<file path="config.mk">
export PLATFORM = asap7
export DESIGN_NAME = seg_scan_decoder
export DESIGN_NICKNAME = d
export VERILOG_FILES = /design/src/rtl/seg_pkg.sv /design/src/rtl/seg7_to_bcd.sv /design/src/rtl/seg_scan_decoder.sv
export SDC_FILE = /design/constraint.sdc
export NUM_CORES = 1
export LEC_CHECK = 0
export BUFFER_PORTS_ARGS = -buffer_cell BUFx2_ASAP7_75t_R
export CAP_MARGIN = 10
export CORE_ASPECT_RATIO = 1.4
export CORE_UTILIZATION = 40
export CORNER = BC
export CTS_CLUSTER_SIZE = 16
export DETAILED_ROUTE_END_ITERATION = 6
export GPL_TIMING_DRIVEN = 0
export PLACE_DENSITY = 0.68
export SYNTH_ARGS = -nofsm -noshare
export SYNTH_HDL_FRONTEND = slang
export SYNTH_SLANG_ARGS = --single-unit
export TNS_END_PERCENT = 100
</file>
<file path="constraint.sdc">
# times in ps, capacitances in fF
create_clock -name clk_1000hz -period 330 [get_ports clk_1000hz]
set_input_delay 16.5 -clock clk_1000hz [delete_from_list [all_inputs] [get_ports clk_1000hz]]
set_output_delay 16.5 -clock clk_1000hz [all_outputs]
set_load 1 [all_outputs]
</file>
<file path="src/rtl/seg_pkg.sv">
// Shared 7-segment definitions: segment patterns, special codes and the
// capture FSM state encoding used by the display driver and scan decoder.
package seg_pkg;

  // Segment patterns for seg_data[7:1] = {a,b,c,d,e,f,g}, active-high.
  localparam logic [6:0] SEG_0     = 7'h7E;
  localparam logic [6:0] SEG_1     = 7'h30;
  localparam logic [6:0] SEG_2     = 7'h6D;
  localparam logic [6:0] SEG_3     = 7'h79;
  localparam logic [6:0] SEG_4     = 7'h33;
  localparam logic [6:0] SEG_5     = 7'h5B;
  localparam logic [6:0] SEG_6     = 7'h5F;
  localparam logic [6:0] SEG_7     = 7'h70;
  localparam logic [6:0] SEG_8     = 7'h7F;
  localparam logic [6:0] SEG_9     = 7'h7B;
  localparam logic [6:0] SEG_BLANK = 7'h00;

  // Codes for patterns that are not a decimal digit.
  localparam logic [3:0] CODE_BLANK = 4'hF;
  localparam logic [3:0] CODE_ERR   = 4'hE;

  // Capture FSM: TRACK waits for a stable sample, HOLD waits for a change.
  typedef enum logic {
    TRACK = 1'b0,
    HOLD  = 1'b1
  } scan_state_t;

endpackage

</file>
<file path="src/rtl/seg7_to_bcd.sv">
// Combinational decode of a 7-segment pattern back to its BCD code.
// Blank maps to CODE_BLANK; anything unrecognised maps to CODE_ERR + invalid.
module seg7_to_bcd
  import seg_pkg::*;
(
  input  logic [6:0] pattern,
  output logic [3:0] code,
  output logic       invalid
);

  // Pattern lookup; unknown patterns are flagged rather than guessed.
  always_comb begin
    invalid = 1'b0;
    case (pattern)
      SEG_0:     code = 4'h0;
      SEG_1:     code = 4'h1;
      SEG_2:     code = 4'h2;
      SEG_3:     code = 4'h3;
      SEG_4:     code = 4'h4;
      SEG_5:     code = 4'h5;
      SEG_6:     code = 4'h6;
      SEG_7:     code = 4'h7;
      SEG_8:     code = 4'h8;
      SEG_9:     code = 4'h9;
      SEG_BLANK: code = CODE_BLANK;
      default: begin
        code    = CODE_ERR;
        invalid = 1'b1;
      end
    endcase
  end

endmodule

</file>
<file path="src/rtl/seg_scan_decoder.sv">
// Scan-side decoder for the multiplexed 7-segment bus: filters scan glitches,
// decodes each stable pattern and assembles all positions into a frame.
module seg_scan_decoder
  import seg_pkg::*;
#(
  parameter int STABLE_CYCLES = 3,
  parameter int NUM_DIGITS    = 8
) (
  input  logic                      clk_1000hz,
  input  logic                      reset,
  input  logic [2:0]                digit,
  input  logic [7:0]                seg_data,
  output logic [4*NUM_DIGITS-1:0]   frame_data,
  output logic [NUM_DIGITS-1:0]     frame_dp,
  output logic                      frame_valid,
  output logic                      err_pulse,
  output logic [7:0]                err_count
);

  localparam logic [3:0] STABLE_CNT = 4'(STABLE_CYCLES);

  logic [10:0]                 sample;
  logic [10:0]                 prev;
  logic                        same;
  logic [3:0]                  cnt;
  logic [3:0]                  cnt_next;
  scan_state_t                 state;
  logic                        capture;
  logic [3:0]                  code;
  logic                        invalid;
  logic [NUM_DIGITS-1:0]       digit_bit;
  logic [NUM_DIGITS-1:0]       mask;
  logic [NUM_DIGITS-1:0]       mask_base;
  logic [NUM_DIGITS-1:0]       mask_next;
  logic                        complete;
  logic                        complete_next;
  logic [NUM_DIGITS-1:0][3:0]  slot_code;
  logic [NUM_DIGITS-1:0]       slot_dp;

  assign sample = {digit, seg_data};
  assign same   = (sample == prev);

  seg7_to_bcd u_decode (
    .pattern (seg_data[7:1]),
    .code    (code),
    .invalid (invalid)
  );

  // Stability count, capture decision and next seen-mask.
  always_comb begin
    cnt_next  = same ? (cnt + 4'd1) : 4'd1;
    // In HOLD a steady sample never captures; a change restarts the count,
    // which captures immediately only when one sample is enough.
    capture   = ((state == TRACK) || !same) && (cnt_next == STABLE_CNT);
    digit_bit = '0;
    digit_bit[digit] = 1'b1;
    // A completed frame clears the mask; a capture in that same cycle
    // already belongs to the next frame.
    mask_base = complete ? '0 : mask;
    if (capture) begin
      mask_next = mask_base | digit_bit;
    end else begin
      mask_next = mask_base;
    end
    complete_next = capture && (&(mask_base | digit_bit));
  end

  // Input history register and TRACK/HOLD capture FSM.
  always_ff @(posedge clk_1000hz or posedge reset) begin
    if (reset) begin
      prev  <= 11'h000;
      cnt   <= 4'd0;
      state <= TRACK;
    end else begin
      prev <= sample;
      case (state)
        TRACK: begin
          cnt <= cnt_next;
          if (capture) begin
            state <= HOLD;
          end
        end
        HOLD: begin
          if (!same) begin
            cnt   <= 4'd1;
            state <= capture ? HOLD : TRACK;
          end
        end
        default: begin
          cnt   <= 4'd0;
          state <= TRACK;
        end
      endcase
    end
  end

  // Capture slots, seen-mask and frame-complete flag.
  always_ff @(posedge clk_1000hz or posedge reset) begin
    if (reset) begin
      slot_code <= '0;
      slot_dp   <= '0;
      mask      <= '0;
      complete  <= 1'b0;
    end else begin
      if (capture) begin
        slot_code[digit] <= code;
        slot_dp[digit]   <= seg_data[0];
      end
      mask     <= mask_next;
      complete <= complete_next;
    end
  end

  // Registered frame outputs and error reporting.
  always_ff @(posedge clk_1000hz or posedge reset) begin
    if (reset) begin
      frame_data  <= '0;
      frame_dp    <= '0;
      frame_valid <= 1'b0;
      err_pulse   <= 1'b0;
      err_count   <= 8'd0;
    end else begin
      frame_valid <= complete;
      if (complete) begin
        frame_data <= slot_code;
        frame_dp   <= slot_dp;
      end
      err_pulse <= capture && invalid;
      if (capture && invalid && (err_count != 8'hFF)) begin
        err_count <= err_count + 8'd1;
      end
    end
  end

endmodule

</file>
<file path="asap7_excerpts/config.mk">
# From asap7/config.mk (excerpt)
# The design's config.mk overrides what is set with ?=.
export DONT_USE_CELLS          = *x1p*_ASAP7* *xp*_ASAP7*
export DONT_USE_CELLS          += SDF* ICG*
export MIN_ROUTING_LAYER       ?= M2
export MIN_CLK_ROUTING_LAYER   ?= M4
export MAX_ROUTING_LAYER       ?= M7
</file>
<file path="asap7_excerpts/tech.lef">
# From asap7/lef/asap7_tech_1x_201209.lef (excerpt)
LAYER M1
  TYPE ROUTING ;
  DIRECTION VERTICAL ;
  PITCH 0.036 ;
  WIDTH 0.018 ;
END M1
LAYER M2
  TYPE ROUTING ;
  DIRECTION HORIZONTAL ;
  WIDTH 0.018 ;
  PITCH 0.045 0.036 ;
END M2
LAYER M3
  TYPE ROUTING ;
  DIRECTION VERTICAL ;
  PITCH 0.036 ;
  WIDTH 0.018 ;
END M3
LAYER M4
  TYPE ROUTING ;
  DIRECTION HORIZONTAL ;
  PITCH 0.048 ;
  WIDTH 0.024 ;
END M4
LAYER M5
  TYPE ROUTING ;
  DIRECTION VERTICAL ;
  PITCH 0.048 ;
  WIDTH 0.024 ;
END M5
LAYER M6
  TYPE ROUTING ;
  DIRECTION HORIZONTAL ;
  PITCH 0.064 ;
  WIDTH 0.032 ;
END M6
LAYER M7
  TYPE ROUTING ;
  DIRECTION VERTICAL ;
  PITCH 0.064 ;
  WIDTH 0.032 ;
  TYPE ROUTING ;
  DIRECTION VERTICAL ;
END M7
# From asap7/lef/asap7sc7p5t_28_R_1x_220121a.lef (excerpt)
SITE asap7sc7p5t
  CLASS CORE ;
  SIZE 0.054 BY 0.270 ;
END asap7sc7p5t
</file>
<file path="asap7_excerpts/setRC.tcl">
# From asap7/setRC.tcl (excerpt)
# Resistance in kohm and capacitance in fF, per um of wire. Final timing uses extracted values instead.
set_layer_rc -layer M2 -resistance 4.62311E-02 -capacitance 1.84542E-01
set_layer_rc -layer M3 -resistance 3.63251E-02 -capacitance 1.53955E-01
set_layer_rc -layer M4 -resistance 2.03083E-02 -capacitance 1.89434E-01
set_layer_rc -layer M5 -resistance 1.93005E-02 -capacitance 1.71593E-01
set_layer_rc -layer M6 -resistance 1.18619E-02 -capacitance 1.76146E-01
set_layer_rc -layer M7 -resistance 1.25311E-02 -capacitance 1.47030E-01
set_wire_rc -signal -resistance 3.23151E-02 -capacitance 1.73323E-01
set_wire_rc -clock -resistance 5.13971E-02 -capacitance 1.44549E-01
</file>
<file path="asap7_excerpts/cells.lib">
/* Parts of the Liberty data used for synthesis and timing (excerpt, values as in the source). It
   holds, for a selection of cell families, the type with the most instances after synthesis (run
   1). Some cells of the worst setup path after layout (run 1) are included. Delay tables are given
   for some arcs of that path, cut to the rows and columns near its slews and loads. Of an arc's
   conditions, only those that set its delay on the path are kept. The other tables are samples, cut
   to their first index points. All files have the units and conditions of the first. Everything
   else is left out. */
/* asap7/lib/NLDM/asap7sc7p5t_INVBUF_RVT_FF_nldm_220122.lib.gz */
library (asap7sc7p5t_INVBUF_RVT_FF_nldm_211120) {
  delay_model : table_lookup;
  capacitive_load_unit (1,ff);
  leakage_power_unit : "1pW";
  time_unit : "1ps";
  voltage_unit : "1V";
  nom_temperature : 0;
  nom_voltage : 0.77;
  operating_conditions (PVT_0P77V_0C) {
    process : 1;
    temperature : 0;
    voltage : 0.77;
  }
  lu_table_template (delay_template_7x7_x1) {
    variable_1 : input_net_transition;
    variable_2 : total_output_net_capacitance;
  }
  cell (BUFx6f_ASAP7_75t_R) {
    area : 0.1458;
    pin (Y) {
      direction : output;
      function : "A";
      max_capacitance : 184.32;
      timing () {
        related_pin : "A";
        timing_sense : positive_unate;
        timing_type : combinational;
        cell_fall (delay_template_7x7_x1) {
          index_1 ("10, 20, 40");
          index_2 ("2.88, 5.76, 11.52, 23.04");
          values ( \
            "13.3651, 14.9841, 17.745, 22.5971", \
            "16.4406, 18.0847, 20.795, 25.6444", \
            "20.8547, 22.59, 25.426, 30.38" \
          );
        }
      }
    }
    pin (A) {
      direction : input;
      capacitance : 1.33316;
      rise_capacitance : 1.33316;
      fall_capacitance : 1.32962;
    }
  }
  cell (INVx1_ASAP7_75t_R) {
    area : 0.04374;
    leakage_power () {
      value : 32.6162;
    }
    pin (Y) {
      direction : output;
      function : "!A";
      max_capacitance : 46.08;
    }
    pin (A) {
      direction : input;
      capacitance : 0.683716;
      rise_capacitance : 0.683678;
      fall_capacitance : 0.683716;
    }
  }
}
/* asap7/lib/NLDM/asap7sc7p5t_OA_RVT_FF_nldm_211120.lib.gz */
library (asap7sc7p5t_OA_RVT_FF_nldm_211120) {
  lu_table_template (delay_template_7x7_x1) {
    variable_1 : input_net_transition;
    variable_2 : total_output_net_capacitance;
  }
  power_lut_template (power_template_7x7_x1) {
    variable_1 : input_transition_time;
    variable_2 : total_output_net_capacitance;
  }
  cell (OA21x2_ASAP7_75t_R) {
    area : 0.10206;
    leakage_power () {
      value : 118.393;
    }
    pin (Y) {
      direction : output;
      function : "(A1 * B) + (A2 * B)";
      max_capacitance : 92.16;
      timing () {
        related_pin : "B";
        timing_sense : positive_unate;
        timing_type : combinational;
        when : "(A1 * !A2)";
        cell_rise (delay_template_7x7_x1) {
          index_1 ("10, 20, 40");
          index_2 ("1.44, 2.88");
          values ( \
            "17.1387, 19.688", \
            "18.9316, 21.4773", \
            "21.713, 24.3251" \
          );
        }
      }
      internal_power () {
        related_pin : "B";
        when : "(!A1 * A2)";
        rise_power (power_template_7x7_x1) {
          index_1 ("5, 10");
          index_2 ("1.44, 2.88");
          values ( \
            "0.2211, 0.231332", \
            "0.215092, 0.224645" \
          );
        }
      }
    }
    pin (A1) {
      direction : input;
      capacitance : 0.618357;
      rise_capacitance : 0.61012;
      fall_capacitance : 0.618357;
    }
    pin (A2) {
      direction : input;
      capacitance : 0.64849;
      rise_capacitance : 0.64849;
      fall_capacitance : 0.648421;
    }
    pin (B) {
      direction : input;
      capacitance : 0.636321;
      rise_capacitance : 0.636321;
      fall_capacitance : 0.629252;
    }
  }
}
/* asap7/lib/NLDM/asap7sc7p5t_SIMPLE_RVT_FF_nldm_211120.lib.gz */
library (asap7sc7p5t_SIMPLE_RVT_FF_nldm_250407) {
  lu_table_template (delay_template_7x7) {
    variable_1 : input_net_transition;
    variable_2 : total_output_net_capacitance;
  }
  cell (AND3x1_ASAP7_75t_R) {
    area : 0.08748;
    cell_leakage_power : 64.4823;
    leakage_power () {
      value : 64.4823;
    }
    pin (Y) {
      direction : output;
      function : "(A * B * C)";
      max_capacitance : 46.08;
    }
    pin (A) {
      direction : input;
      capacitance : 0.653322;
      rise_capacitance : 0.652422;
      fall_capacitance : 0.653322;
    }
    pin (B) {
      direction : input;
      capacitance : 0.612447;
      rise_capacitance : 0.612447;
      fall_capacitance : 0.601276;
    }
    pin (C) {
      direction : input;
      capacitance : 0.645417;
      rise_capacitance : 0.645417;
      fall_capacitance : 0.633478;
    }
  }
  cell (AND4x1_ASAP7_75t_R) {
    area : 0.10206;
    pin (Y) {
      direction : output;
      function : "(A * B * C * D)";
      max_capacitance : 46.08;
      timing () {
        related_pin : "C";
        timing_sense : positive_unate;
        timing_type : combinational;
        cell_rise (delay_template_7x7) {
          index_1 ("10, 20");
          index_2 ("0.72, 1.44, 2.88");
          values ( \
            "21.9798, 24.868, 29.7015", \
            "23.4164, 26.2972, 31.1271" \
          );
        }
      }
    }
    pin (A) {
      direction : input;
      capacitance : 0.65759;
      rise_capacitance : 0.656388;
      fall_capacitance : 0.65759;
    }
    pin (B) {
      direction : input;
      capacitance : 0.613859;
      rise_capacitance : 0.613859;
      fall_capacitance : 0.603316;
    }
    pin (C) {
      direction : input;
      capacitance : 0.612111;
      rise_capacitance : 0.612111;
      fall_capacitance : 0.600632;
    }
    pin (D) {
      direction : input;
      capacitance : 0.630056;
      rise_capacitance : 0.630056;
      fall_capacitance : 0.617848;
    }
  }
  cell (NAND2x1_ASAP7_75t_R) {
    area : 0.08748;
    cell_leakage_power : 73.0228;
    leakage_power () {
      value : 73.0228;
    }
    pin (Y) {
      direction : output;
      function : "(!A) + (!B)";
      max_capacitance : 46.08;
    }
    pin (A) {
      direction : input;
      capacitance : 1.07898;
      rise_capacitance : 1.07898;
      fall_capacitance : 1.04531;
    }
    pin (B) {
      direction : input;
      capacitance : 1.08055;
      rise_capacitance : 1.07894;
      fall_capacitance : 1.08055;
    }
  }
}
/* asap7/lib/NLDM/asap7sc7p5t_SEQ_RVT_FF_nldm_220123.lib */
library (asap7sc7p5t_SEQ_RVT_FF_nldm_220123) {
  lu_table_template (delay_template_7x7) {
    variable_1 : input_net_transition;
    variable_2 : total_output_net_capacitance;
  }
  power_lut_template (passive_power_template_7x1) {
    variable_1 : input_transition_time;
  }
  cell (DFFASRHQNx1_ASAP7_75t_R) {
    area : 0.37908;
    leakage_power () {
      value : 190.671;
    }
    pin (QN) {
      direction : output;
      function : "IQN";
      max_capacitance : 46.08;
      timing () {
        related_pin : "CLK";
        timing_sense : non_unate;
        timing_type : rising_edge;
        cell_fall (delay_template_7x7) {
          index_1 ("5, 10, 20, 40");
          index_2 ("1.44, 2.88, 5.76");
          values ( \
            "40.4407, 46.7566, 56.3899", \
            "41.9779, 48.2945, 57.9249", \
            "44.7739, 51.0991, 60.73", \
            "48.9207, 55.2367, 64.8754" \
          );
        }
      }
    }
    pin (CLK) {
      direction : input;
      capacitance : 0.503152;
      rise_capacitance : 0.503152;
      fall_capacitance : 0.502958;
      internal_power () {
        when : "(!D * !RESETN * !SETN * !QN)";
        rise_power (passive_power_template_7x1) {
          index_1 ("5, 10");
          values ( \
            "0.3345, 0.32966" \
          );
        }
      }
    }
    pin (D) {
      direction : input;
      capacitance : 0.623429;
      rise_capacitance : 0.623429;
      fall_capacitance : 0.620511;
    }
    pin (RESETN) {
      direction : input;
      capacitance : 0.802909;
      rise_capacitance : 0.802909;
      fall_capacitance : 0.800303;
    }
    pin (SETN) {
      direction : input;
      capacitance : 1.16446;
      rise_capacitance : 1.16211;
      fall_capacitance : 1.16446;
    }
    ff (IQN,IQNN) {
      clear : "!SETN";
      clocked_on : "CLK";
      next_state : "!D";
      preset : "!RESETN";
    }
  }
}
</file>
Cells and area after synthesis (run 1), for the excerpt's cell types --
Instances and area:
- DFFASRHQNx1 | number 115, total area 43.594 µm²
- NAND2x1 | number 86, total area 7.523 µm²
- OA21x2 | number 82, total area 8.369 µm²
- INVx1 | number 78, total area 3.412 µm²
- AND3x1 | number 16, total area 1.400 µm²
- AND4x1 | number 11, total area 1.123 µm²
- BUFx6f | number 4, total area 0.583 µm²
- other types (24) | number 124, total area 13.341 µm²
- all cells | number 516, total area 79.344 µm²

Worst setup path after layout (run 1), arc by arc --
With extracted wires. A load is pins plus wire; the timer also models wire resistance, so a delay can differ from the table's value at that load.
Start of the path: kind reg2reg, launch clock arrival 62.5 ps
Arc by arc:
- DFFASRHQNx1 | pins CLK->QN, edges rise->fall, wire delay to the input 0.0 ps, input transition 10.8 ps, load 3.10 fF, arc delay 49.1 ps, arrival at the output 111.6 ps
- INVx1 | pins A->Y, edges fall->rise, wire delay to the input 0.3 ps, input transition 28.5 ps, load 1.93 fF, arc delay 14.9 ps, arrival at the output 126.7 ps
- AND4x1 | pins C->Y, edges rise->rise, wire delay to the input 0.2 ps, input transition 18.8 ps, load 2.73 fF, arc delay 30.3 ps, arrival at the output 157.2 ps
- NAND2x1 | pins B->Y, edges rise->fall, wire delay to the input 0.4 ps, input transition 23.2 ps, load 3.79 fF, arc delay 16.3 ps, arrival at the output 173.9 ps
- OR5x1 | pins D->Y, edges fall->fall, wire delay to the input 0.5 ps, input transition 23.3 ps, load 3.23 fF, arc delay 43.1 ps, arrival at the output 217.4 ps
- BUFx6f | pins A->Y, edges fall->fall, wire delay to the input 0.7 ps, input transition 25.4 ps, load 10.24 fF, arc delay 20.7 ps, arrival at the output 238.9 ps
- NAND2x1 | pins B->Y, edges fall->rise, wire delay to the input 1.2 ps, input transition 14.3 ps, load 0.77 fF, arc delay 8.9 ps, arrival at the output 249.0 ps
- OA21x2 | pins B->Y, edges rise->rise, wire delay to the input 0.1 ps, input transition 13.9 ps, load 0.79 fF, arc delay 16.7 ps, arrival at the output 265.7 ps
End of the path: arrival 265.8 ps, data required time 376.0 ps, slack 110.3 ps

==> impl_metrics.env, run 1 <==
export IMPL_outcome="finished, final reports clean"
export IMPL_die_h_um=18.7
export IMPL_ir_drop_uv=3490
export IMPL_wl_per_cell_um=1.67
export IMPL_portBuffers=62
export IMPL_htreeDepth=4
export IMPL_seq_area_um2=43.6
export IMPL_multi_input_comb_area_um2=29.7
export IMPL_cp_max_fo=10
export IMPL_yosys_area_top_type="DFFASRHQNx1"
export IMPL_seq_area_frac_synth_pct=54.9
export IMPL_r2r_setup_slack_ps=110
export IMPL_min_period_ps=220
export IMPL_clkTransAtPathRegs_ps=11
export IMPL_timing_final_crit_share_pct=66.6
export IMPL_worstSetupPathType="reg2reg"
export IMPL_area_delta_synth_final_pct=28.3
export IMPL_fp_row_count=61
export IMPL_p_per_area_nw_per_um2=10400
export IMPL_synth_flop_cell="DFFASRHQNx1"
export IMPL_clockBufferDepth=2
export IMPL_drtIter0Drc=105
export IMPL_ys_types=31
export IMPL_synth_area_top_cells="DFFASRHQNx1 (55%), OA21x2 (11%), NAND2x1 (9.5%)"
export IMPL_cts_setup_buffers=0
export IMPL_r2r_end="slot_code[3]"
export IMPL_reg2reg_depth=7
export IMPL_avgSynthCellArea_um2=0.154
export IMPL_coreArea_um2=195
export IMPL_leakage_nw=57.6
export IMPL_slew_headroom_pct=66.2
export IMPL_fmax_mhz=4550
export IMPL_drc=0
export IMPL_wl_m2_um=489
export IMPL_tightest_slew_ps=108
export IMPL_finClkSkew_ps=4.84
export IMPL_cts_resized=0
export IMPL_numCtsBuffers=17
export IMPL_cts_tree="done"
export IMPL_crit_reg2reg_launch="cnt[1]"
export IMPL_num_fill_cells=1027
export IMPL_synth_comb_area_leader="simple AND/OR/NAND/NOR gates"
export IMPL_required_ps=376
export IMPL_yosys_warnings=1
export IMPL_vias_per_cell=5.91
export IMPL_rsz0062_at_grt="no"
export IMPL_die_w_um=13.9
export IMPL_vias=5294
export IMPL_drt_antenna_violating_nets=0
export IMPL_synthAdderAreaFrac_pct=0
export IMPL_setup_violations_final=0
export IMPL_syn_cell_area_um2=79.3
export IMPL_postCtsHoldBufs=48
export IMPL_final_cells=896
export IMPL_grt_usage_pct=7.38
export IMPL_ys_ff_latch=115
export IMPL_insertion_delay_ps=63
export IMPL_drt_total_wl_um=1500
export IMPL_synth_simple_area_share_pct=19.0
export IMPL_synth_xor_area_share_pct=3.80
export IMPL_setup_tns_ps=0
export IMPL_dr_wl_m4_um=109
export IMPL_wl_m3_um=851
export IMPL_synthCells=516
export IMPL_slew_viol_final=0
export IMPL_grt_pass1_wl_um=2440
export IMPL_cp_startpoint="cnt[1]"
export IMPL_gp_congestion=0.556
export IMPL_yosys_area_top_type_share_pct=54.9
export IMPL_dp_hpwl_um=1070
export IMPL_design_die_area_um2=259
export IMPL_io_pins=63
export IMPL_cts_sinks=115
export IMPL_async_reset_ff_share_pct=100
export IMPL_grt_max_degree=46
export IMPL_drive_gt1_share_pct=36.0
export IMPL_ys_top_cells_by_count="DFFASRHQNx1 (115), NAND2x1 (86), OA21x2 (82)"
export IMPL_maxCapViolCount=0
export IMPL_critPathArrivalTime_ps=266
export IMPL_nNetsFinal=774
export IMPL_gr_total_overflow=0
export IMPL_start_util_pct=40.7
export IMPL_setup_worst_path_end_class="register"
export IMPL_synth_compound_gate_area_share_pct=14.5
export IMPL_grt_pass1_vias=5250
export IMPL_synth_most_common_cell="DFFASRHQNx1"
export IMPL_dp_cells=816
export IMPL_start_kind="register"
export IMPL_holdWs_ps=2.37
export IMPL_hp_class="in2reg"
export IMPL_hold_viol=0
export IMPL_antennaDiodeCount=0
export IMPL_dr_pass1_iters=4
export IMPL_cts_root_buffer="BUFx4"
export IMPL_endpoint="slot_code[3]"
-- registers in the layout (all words and copies together) (netlist names) --
name         count
mask             8
slot_dp          8
frame_dp         8
err_count        8
cnt              4
frame_valid      1
err_pulse        1
slot_code       32
frame_data      32
state            1
complete         1
prev            11
-- cells by family after synthesis --
kind of cell / count (synthesis)
xor+xnor: 18
simple gates: 164
other cells: 1
buf+inv: 106
flops: 115
compound gates: 112
-- critical path: stages, from the launching register on --
cell and delay (ps):
DFFASRHQNx1 49, INVx1 15, AND4x1 30, NAND2x1 16, OR5x1 43, BUFx6f 21
NAND2x1 9, OA21x2 17
-- placed cells by master (no fill, tap or decap), drive strengths merged --
master,Yosys,routed
NAND2,86,86
NAND3,1,1
DFFASRHQN,115,115
XOR2,13,13
OA21,82,82
AND2,10,10
INV,78,88
OR5,5,5
AND3,17,17
OAI21,11,11
AO32,1,1
AOI21,1,1
XNOR2,5,5
OA211,1,1
AOI22,2,2
OR2,2,2
NOR2,5,5
AND4,11,11
OR4,5,5
BUF,28,162
TIEHI,1,115
OR3,12,12
AO21,14,14
AND5,10,10
-- final cells by class --
cell class	instances	area share (%)
Tap cell	122	3.50
Sequential cell	115	42.8
Clock buffer	22	4.28
Multi-Input combinational cell	294	29.1
Buffer	28	2.59
Tie cell	115	4.94
Timing Repair Buffer	112	8.51
Clock inverter	10	0.831
Inverter	78	3.38
-- where the power goes --
group	leakage (nW)	internal (W)	switching, W
Combinational	39.8	0.0000293	0.0000464
Sequential	13.0	0.000362	0.00000156
Clock	4.74	0.000385	0.000237
Total	57.6	0.000776	0.000285
-- worst min-delay path by stage --
stage | startpoint | to | depth (start not counted)
detailed placement | seg_data[6] | prev[6] | 1
floorplan | seg_data[0] | prev[0] | 0
global route | seg_data[4] | prev[4] | 5
CTS | seg_data[6] | prev[6] | 5
global placement | seg_data[6] | prev[6] | 1
finish | seg_data[4] | prev[4] | 5
-- layer usage --
layer	GRT usage (%)	share of wire, %
M5	2.40	3.1
M2	14.1	33
M4	2.51	7.3
M7	0	0
M6	0	0
M3	16.9	57
-- metrics by stage --
| step | total power [W] | setup WS [ps] | cell area (um^2) | util [%] |
|---|---|---|---|---|
| 2_1_floorplan | 0.000423 | 101 | 84.3 | - |
| 3_3_place_gp | 0.000434 | 41.0 | 92.4 | 47.4 |
| 3_5_place_dp | 0.000434 | 114 | 93.1 | 47.8 |
| 4_1_cts | 0.00106 | 114 | 102 | 52.3 |
| 5_1_grt | 0.00109 | 103 | 102 | 52.3 |
| 6_report | 0.00106 | 110 | 102 | 52.3 |
(Power assumes the default switching activity.)
==> run 2: changes to the inputs <==
PLACE_DENSITY = 0.7   (was 0.68)
clock period = 200 ps   (was 330 ps; I/O delays follow)
==> run 2 against run 1 <==
The run now ends with negative setup slack unresolved. Global-route usage is 0.29 points higher. Via count rose by 4.4%. Non-clock buffer count grew 35. Worst hold slack got worse by 0.67 ps. Clock skew rose by 0.81 ps. Combinational power is 70% higher. Die area unchanged. Flip-flop and latch count did not move. Clock-buffer cell count down 3. Critical endpoint is now slot_dp[5]. Largest cell class unchanged. Largest power group unchanged.
==> impl_metrics.env, run 2 (synthesis gave the netlist of run 1 again) <==
export IMPL_cts_sinks=115
export IMPL_start_kind="register"
export IMPL_grt_max_degree=55
export IMPL_drt_total_wl_um=1540
export IMPL_portBuffers=62
export IMPL_layout_commonest_cell="BUFx2"
export IMPL_antennaDiodeCount=0
export IMPL_design_die_area_um2=259
export IMPL_p_per_area_nw_per_um2=16200
export IMPL_nNetsFinal=809
export IMPL_vias_per_cell=5.94
export IMPL_min_period_ps=206
export IMPL_wl_per_cell_um=1.66
export IMPL_top_regs="frame_data x32, slot_code x32, prev x11"
export IMPL_dr_wl_m4_um=83
export IMPL_tightest_slew_ps=86.7
export IMPL_maxCapViolCount=0
export IMPL_slew_headroom_pct=72.9
export IMPL_dr_pass1_iters=4
export IMPL_hold_viol=0
export IMPL_coreArea_um2=195
export IMPL_setup_worst_path_end_class="register"
export IMPL_swShare_pct=28.8
export IMPL_grt_pass1_vias=5473
export IMPL_finClkSkew_ps=5.64
export IMPL_start_util_pct=40.7
export IMPL_die_h_um=18.7
export IMPL_setup_ws_ps=-5.59
export IMPL_drive_gt1_share_pct=41.0
export IMPL_outcome="finished with violations"
export IMPL_clockBufferDepth=2
export IMPL_critPathArrivalTime_ps=252
export IMPL_vias=5527
export IMPL_gp_congestion=0.555
export IMPL_area_delta_synth_final_pct=34.5
export IMPL_fmax_mhz=4860
export IMPL_drc=0
export IMPL_cp_max_fo=8
export IMPL_wl_m3_um=904
export IMPL_wl_m2_um=503
export IMPL_violations="negative setup slack"
export IMPL_seqPwrFrac_pct=34.7
export IMPL_grt_pass1_wl_um=2570
export IMPL_dp_slack_ps=-10.4
export IMPL_total_power_w=0.00173
export IMPL_slew_viol_final=0
export IMPL_required_ps=246
export IMPL_p_comb_share_pct=7.5
export IMPL_dp_hpwl_um=1100
export IMPL_layout_common_cells="BUFx2 (129), DFFASRHQNx1 (115), TIEHIx1 (115), OA21x2 (82), INVx1 (77)"
export IMPL_fp_row_count=61
export IMPL_insertion_delay_ps=62
export IMPL_crit_slowest_cell="DFFASRHQNx1"
export IMPL_die_w_um=13.9
export IMPL_clockPowerShare_pct=57.8
export IMPL_io_pins=63
export IMPL_hp_class="in2async"
export IMPL_cts_tree="done"
export IMPL_grt_usage_pct=7.68
export IMPL_p_int_w=0.00123
export IMPL_numCtsBuffers=17
export IMPL_clkTransAtPathRegs_ps=12
export IMPL_max_stage_delay_ps=41
export IMPL_path_cells="XOR2x2, AND4x1, AND3x1, BUFx6f, NAND2x2, BUFx6f, NAND2x2, OA21x2"
export IMPL_cts_root_buffer="BUFx4"
export IMPL_drt_antenna_violating_nets=0
export IMPL_worstSetupPathType="reg2reg"
export IMPL_timing_final_crit_share_pct=103
export IMPL_drtIter0Drc=132
export IMPL_leakage_nw=65.3
export IMPL_setup_violations_final=23
export IMPL_gr_total_overflow=0
export IMPL_switchingPower_w=0.000498
export IMPL_ir_drop_uv=6000
export IMPL_rsz0062_at_grt="yes"
export IMPL_htreeDepth=4
-- run 2: cell count changes in the layout (fill, tap and decap cells not counted), sizes merged --
cell     change
INV          +2
CKINVDC      +1
BUF         +32
-- run 2: power groups by stage --
stage / logic, W / clock network, W / registers (W)
2_1_floorplan: 0.0000803 / 0 / 0.000615
3_3_place_gp: 0.0000957 / 0 / 0.000616
3_5_place_dp: 0.000103 / 0 / 0.000613
4_1_cts: 0.000127 / 0.00100 / 0.000600
5_1_grt: 0.000136 / 0.00104 / 0.000600
6_report: 0.000129 / 0.000999 / 0.000600
-- run 2: worst paths after layout --
path                             start      endpoint  slack [ps]  cells past startpoint
max                            prev[3]    slot_dp[5]          -6                      8
min                              reset  err_count[2]           2                      6
max reg2reg                    prev[3]    slot_dp[5]          -6                      8
min reg2reg                    mask[5]       mask[5]          39                      1
max in group asynchronous        reset       mask[6]         151                      6
min in group clk_1000hz    seg_data[2]       prev[2]           4                      5
-- run 2: final cells by class --
class	instances	area, um^2
tap	122	3.56
clock inverter	13	1.40
fill	977	88.0
timing repair buffer	148	12.1
buffer	27	2.92
tie	115	5.03
sequential	115	43.6
clock buffer	19	3.83
multi-input combinational	294	30.8
inverter	78	3.44
-- run 2: worst max-delay path: cells and delay by family, from the launching register on --
kind                   cells  cell delay (ps)
flip-flops                 1               41
AND/OR/NAND/NOR            4               65
XOR/XNOR                   1               27
buffers and inverters      2               36
AO/OA/AOI/OAI              1               16
-- run 2: per-stage QoR --
| stage | hold slack, ps | instances | TNS (ps) | instance area, um^2 | utilization [%] |
|---|---|---|---|---|---|
| 2_1_floorplan | 0.0282 | 630 | 0 | 84.3 | - |
| 3_3_place_gp | 12.2 | 814 | -167 | 92.4 | 47.5 |
| 3_5_place_dp | 12.4 | 816 | -224 | 93.1 | 47.8 |
| 4_1_cts | 0.0324 | 931 | -96.2 | 106 | 54.3 |
| 5_1_grt | 0.456 | 931 | -290 | 107 | 54.8 |
| 6_report | 1.70 | 931 | -72.0 | 107 | 54.8 |
-- run 2: repair_timing --
item                                    4_1_cts  5_1_grt
cloned                                        1        0
pin swaps                                    11       14
hold buffers                                 56        0
hold endpoints to repair                     91        0
resized for setup                            23       19
setup buffers                                27        0
endpoints found under the setup margin       41       54
-- run 2: layer usage --
layer / global-route usage [%] / part of all wire, % / vias to the layer above
M1: - / - / 2105
M2: 14.1 / 33 / 3103
M3: 18.3 / 59 / 253
M4: 2.11 / 5.4 / 66
M5: 2.59 / 3.4 / 0
M6: 0 / 0 / 0
M7: 0 / 0 / -
==> run 3: changes to the inputs <==
CTS_BUF_LIST = BUFx8_ASAP7_75t_R BUFx16f_ASAP7_75t_R   (was not set)
==> run 3 against run 2 <==
The run still ends with negative setup slack unresolved. Register-to-register slack worse by 2 ps. Clock skew grew 2.4 ps. Via count fell by 1.2%. Routed wire length down 0.26%. Global-route usage shrank 0.10 points. Clock power is 28% higher. Critical path type unchanged.
==> impl_metrics.env, run 3 (synthesis gave the netlist of run 1 again) <==
export IMPL_outcome="finished with violations"
export IMPL_violations="negative setup slack"
export IMPL_gp_congestion=0.555
export IMPL_hp_class="in2reg"
export IMPL_cts_root_buffer="BUFx8"
export IMPL_total_power_w=0.00201
export IMPL_finClkSkew_ps=8.05
export IMPL_cp_startpoint="prev[3]"
export IMPL_required_ps=241
export IMPL_area_delta_synth_final_pct=35.9
export IMPL_clockBufferDepth=2
export IMPL_io_pins=63
export IMPL_ir_drop_uv=7510
export IMPL_coreArea_um2=195
export IMPL_final_cells=927
export IMPL_insertion_delay_ps=59
export IMPL_die_w_um=13.9
export IMPL_numCtsBuffers=17
export IMPL_cts_tree="done"
export IMPL_setup_ws_ps=-7.92
export IMPL_dp_cells=816
export IMPL_reg2reg_depth=8
export IMPL_crit_reg2reg_launch="prev[3]"
export IMPL_start_kind="register"
export IMPL_portBuffers=62
export IMPL_dp_hpwl_um=1100
export IMPL_holdPathStages=5
export IMPL_timing_final_crit_share_pct=104
export IMPL_drive_gt1_share_pct=40.7
export IMPL_cts_sinks=115
export IMPL_grt_pass1_wl_um=2540
export IMPL_start_util_pct=40.7
export IMPL_design_die_area_um2=259
export IMPL_layout_commonest_cell="BUFx2"
export IMPL_gr_total_overflow=0
export IMPL_worstSetupPathType="reg2reg"
export IMPL_setup_violations_final=44
export IMPL_critPathArrivalTime_ps=249
export IMPL_p_per_area_nw_per_um2=18700
export IMPL_slew_headroom_pct=72.5
export IMPL_r2r_end="slot_dp[5]"
export IMPL_setup_worst_path_end_class="register"
export IMPL_drtIter0Drc=113
export IMPL_dr_pass1_iters=4
export IMPL_maxCapViolCount=0
export IMPL_htreeDepth=4
export IMPL_layout_common_cells="BUFx2 (125), DFFASRHQNx1 (115), TIEHIx1 (115), OA21x2 (82), INVx1 (77)"
export IMPL_hold_viol=0
export IMPL_slew_viol_final=0
export IMPL_holdWs_ps=0.151
export IMPL_drt_total_wl_um=1540
export IMPL_vias=5463
export IMPL_antennaDiodeCount=0
export IMPL_dp_slack_ps=-10.4
export IMPL_drc=0
export IMPL_wl_per_cell_um=1.66
export IMPL_nNetsFinal=805
export IMPL_num_fill_cells=956
export IMPL_fp_row_count=61
export IMPL_fmax_mhz=4810
export IMPL_min_period_ps=208
export IMPL_endpoint="slot_dp[5]"
export IMPL_die_h_um=18.7
export IMPL_tightest_slew_ps=87.9
export IMPL_top_regs="frame_data x32, slot_code x32, prev x11"
export IMPL_rsz0062_at_grt="yes"
export IMPL_r2r_setup_slack_ps=-8
export IMPL_setup_tns_ps=-172
export IMPL_grt_usage_pct=7.57
export IMPL_vias_per_cell=5.89
export IMPL_clkTransAtPathRegs_ps=10
export IMPL_grt_max_degree=55
export IMPL_grt_pass1_vias=5432
export IMPL_leakage_nw=66.3
export IMPL_cp_max_fo=7
export IMPL_drt_antenna_violating_nets=0
[run 3: how the worst min path moves through the flow]
stage | slack (ps) | end | startpoint
2_1_floorplan | 0.03 | prev[0] | seg_data[0]
3_3_place_gp | 12 | prev[10] | digit[2]
3_5_place_dp | 12 | prev[6] | seg_data[6]
4_1_cts | 0.1 | prev[0] | seg_data[0]
5_1_grt | 0.2 | prev[5] | seg_data[5]
6_report | 0.2 | prev[10] | digit[2]
[run 3: layout make-up]
type	count	area, um^2	area share (%)
clock buffers	17	5.31	4.92
clock inverters	15	1.52	1.41
plain buffers	27	2.92	2.70
tie cells	115	5.03	4.66
repair buffers	144	11.6	10.8
well taps	122	3.56	3.30
inverters	78	3.44	3.19
multi-input cells	294	30.9	28.6
flip-flops and latches	115	43.6	40.4
[run 3: metal layers]
| layer | wire [um] | vias to the layer above | GRT usage, % |
|---|---|---|---|
| M5 | 49 | 0 | 2.66 |
| M4 | 87 | 64 | 1.91 |
| M1 | - | 2100 | - |
| M7 | 0 | - | 0 |
| M2 | 490 | 3065 | 13.9 |
| M3 | 912 | 234 | 18.1 |
| M6 | 0 | 0 | 0 |
[run 3: per-stage QoR]
stage / cell area (um^2) / utilization [%]
6_report: 108 / 55.4
5_1_grt: 108 / 55.4
4_1_cts: 106 / 54.6
3_5_place_dp: 93.1 / 47.8
3_3_place_gp: 92.4 / 47.5
2_1_floorplan: 84.3 / -
[run 3: where the power goes]
| part | switching, W | internal (W) |
|---|---|---|
| combinational | 0.0000770 | 0.0000496 |
| sequential | 0.00000251 | 0.000599 |
| clock | 0.000478 | 0.000806 |
| total | 0.000557 | 0.00145 |
[run 3: what timing repair did]
item | in CTS | in global routing
endpoints found under the hold margin | 52 | 3
cloned | 1 | 0
setup endpoints to repair | 39 | 54
gates resized for setup | 21 | 16
setup buffers | 23 | 4
hold buffers | 49 | 3
pin swaps | 13 | 13
[run 3: critical path: stages (launching register included)]
cell and delay (ps):
DFFASRHQNx1 41, XOR2x2 27, AND4x1 26, AND3x1 22, BUFx6f 18, NAND2x2 8, BUFx6f 17, NAND2x2 9
OA21x2 16
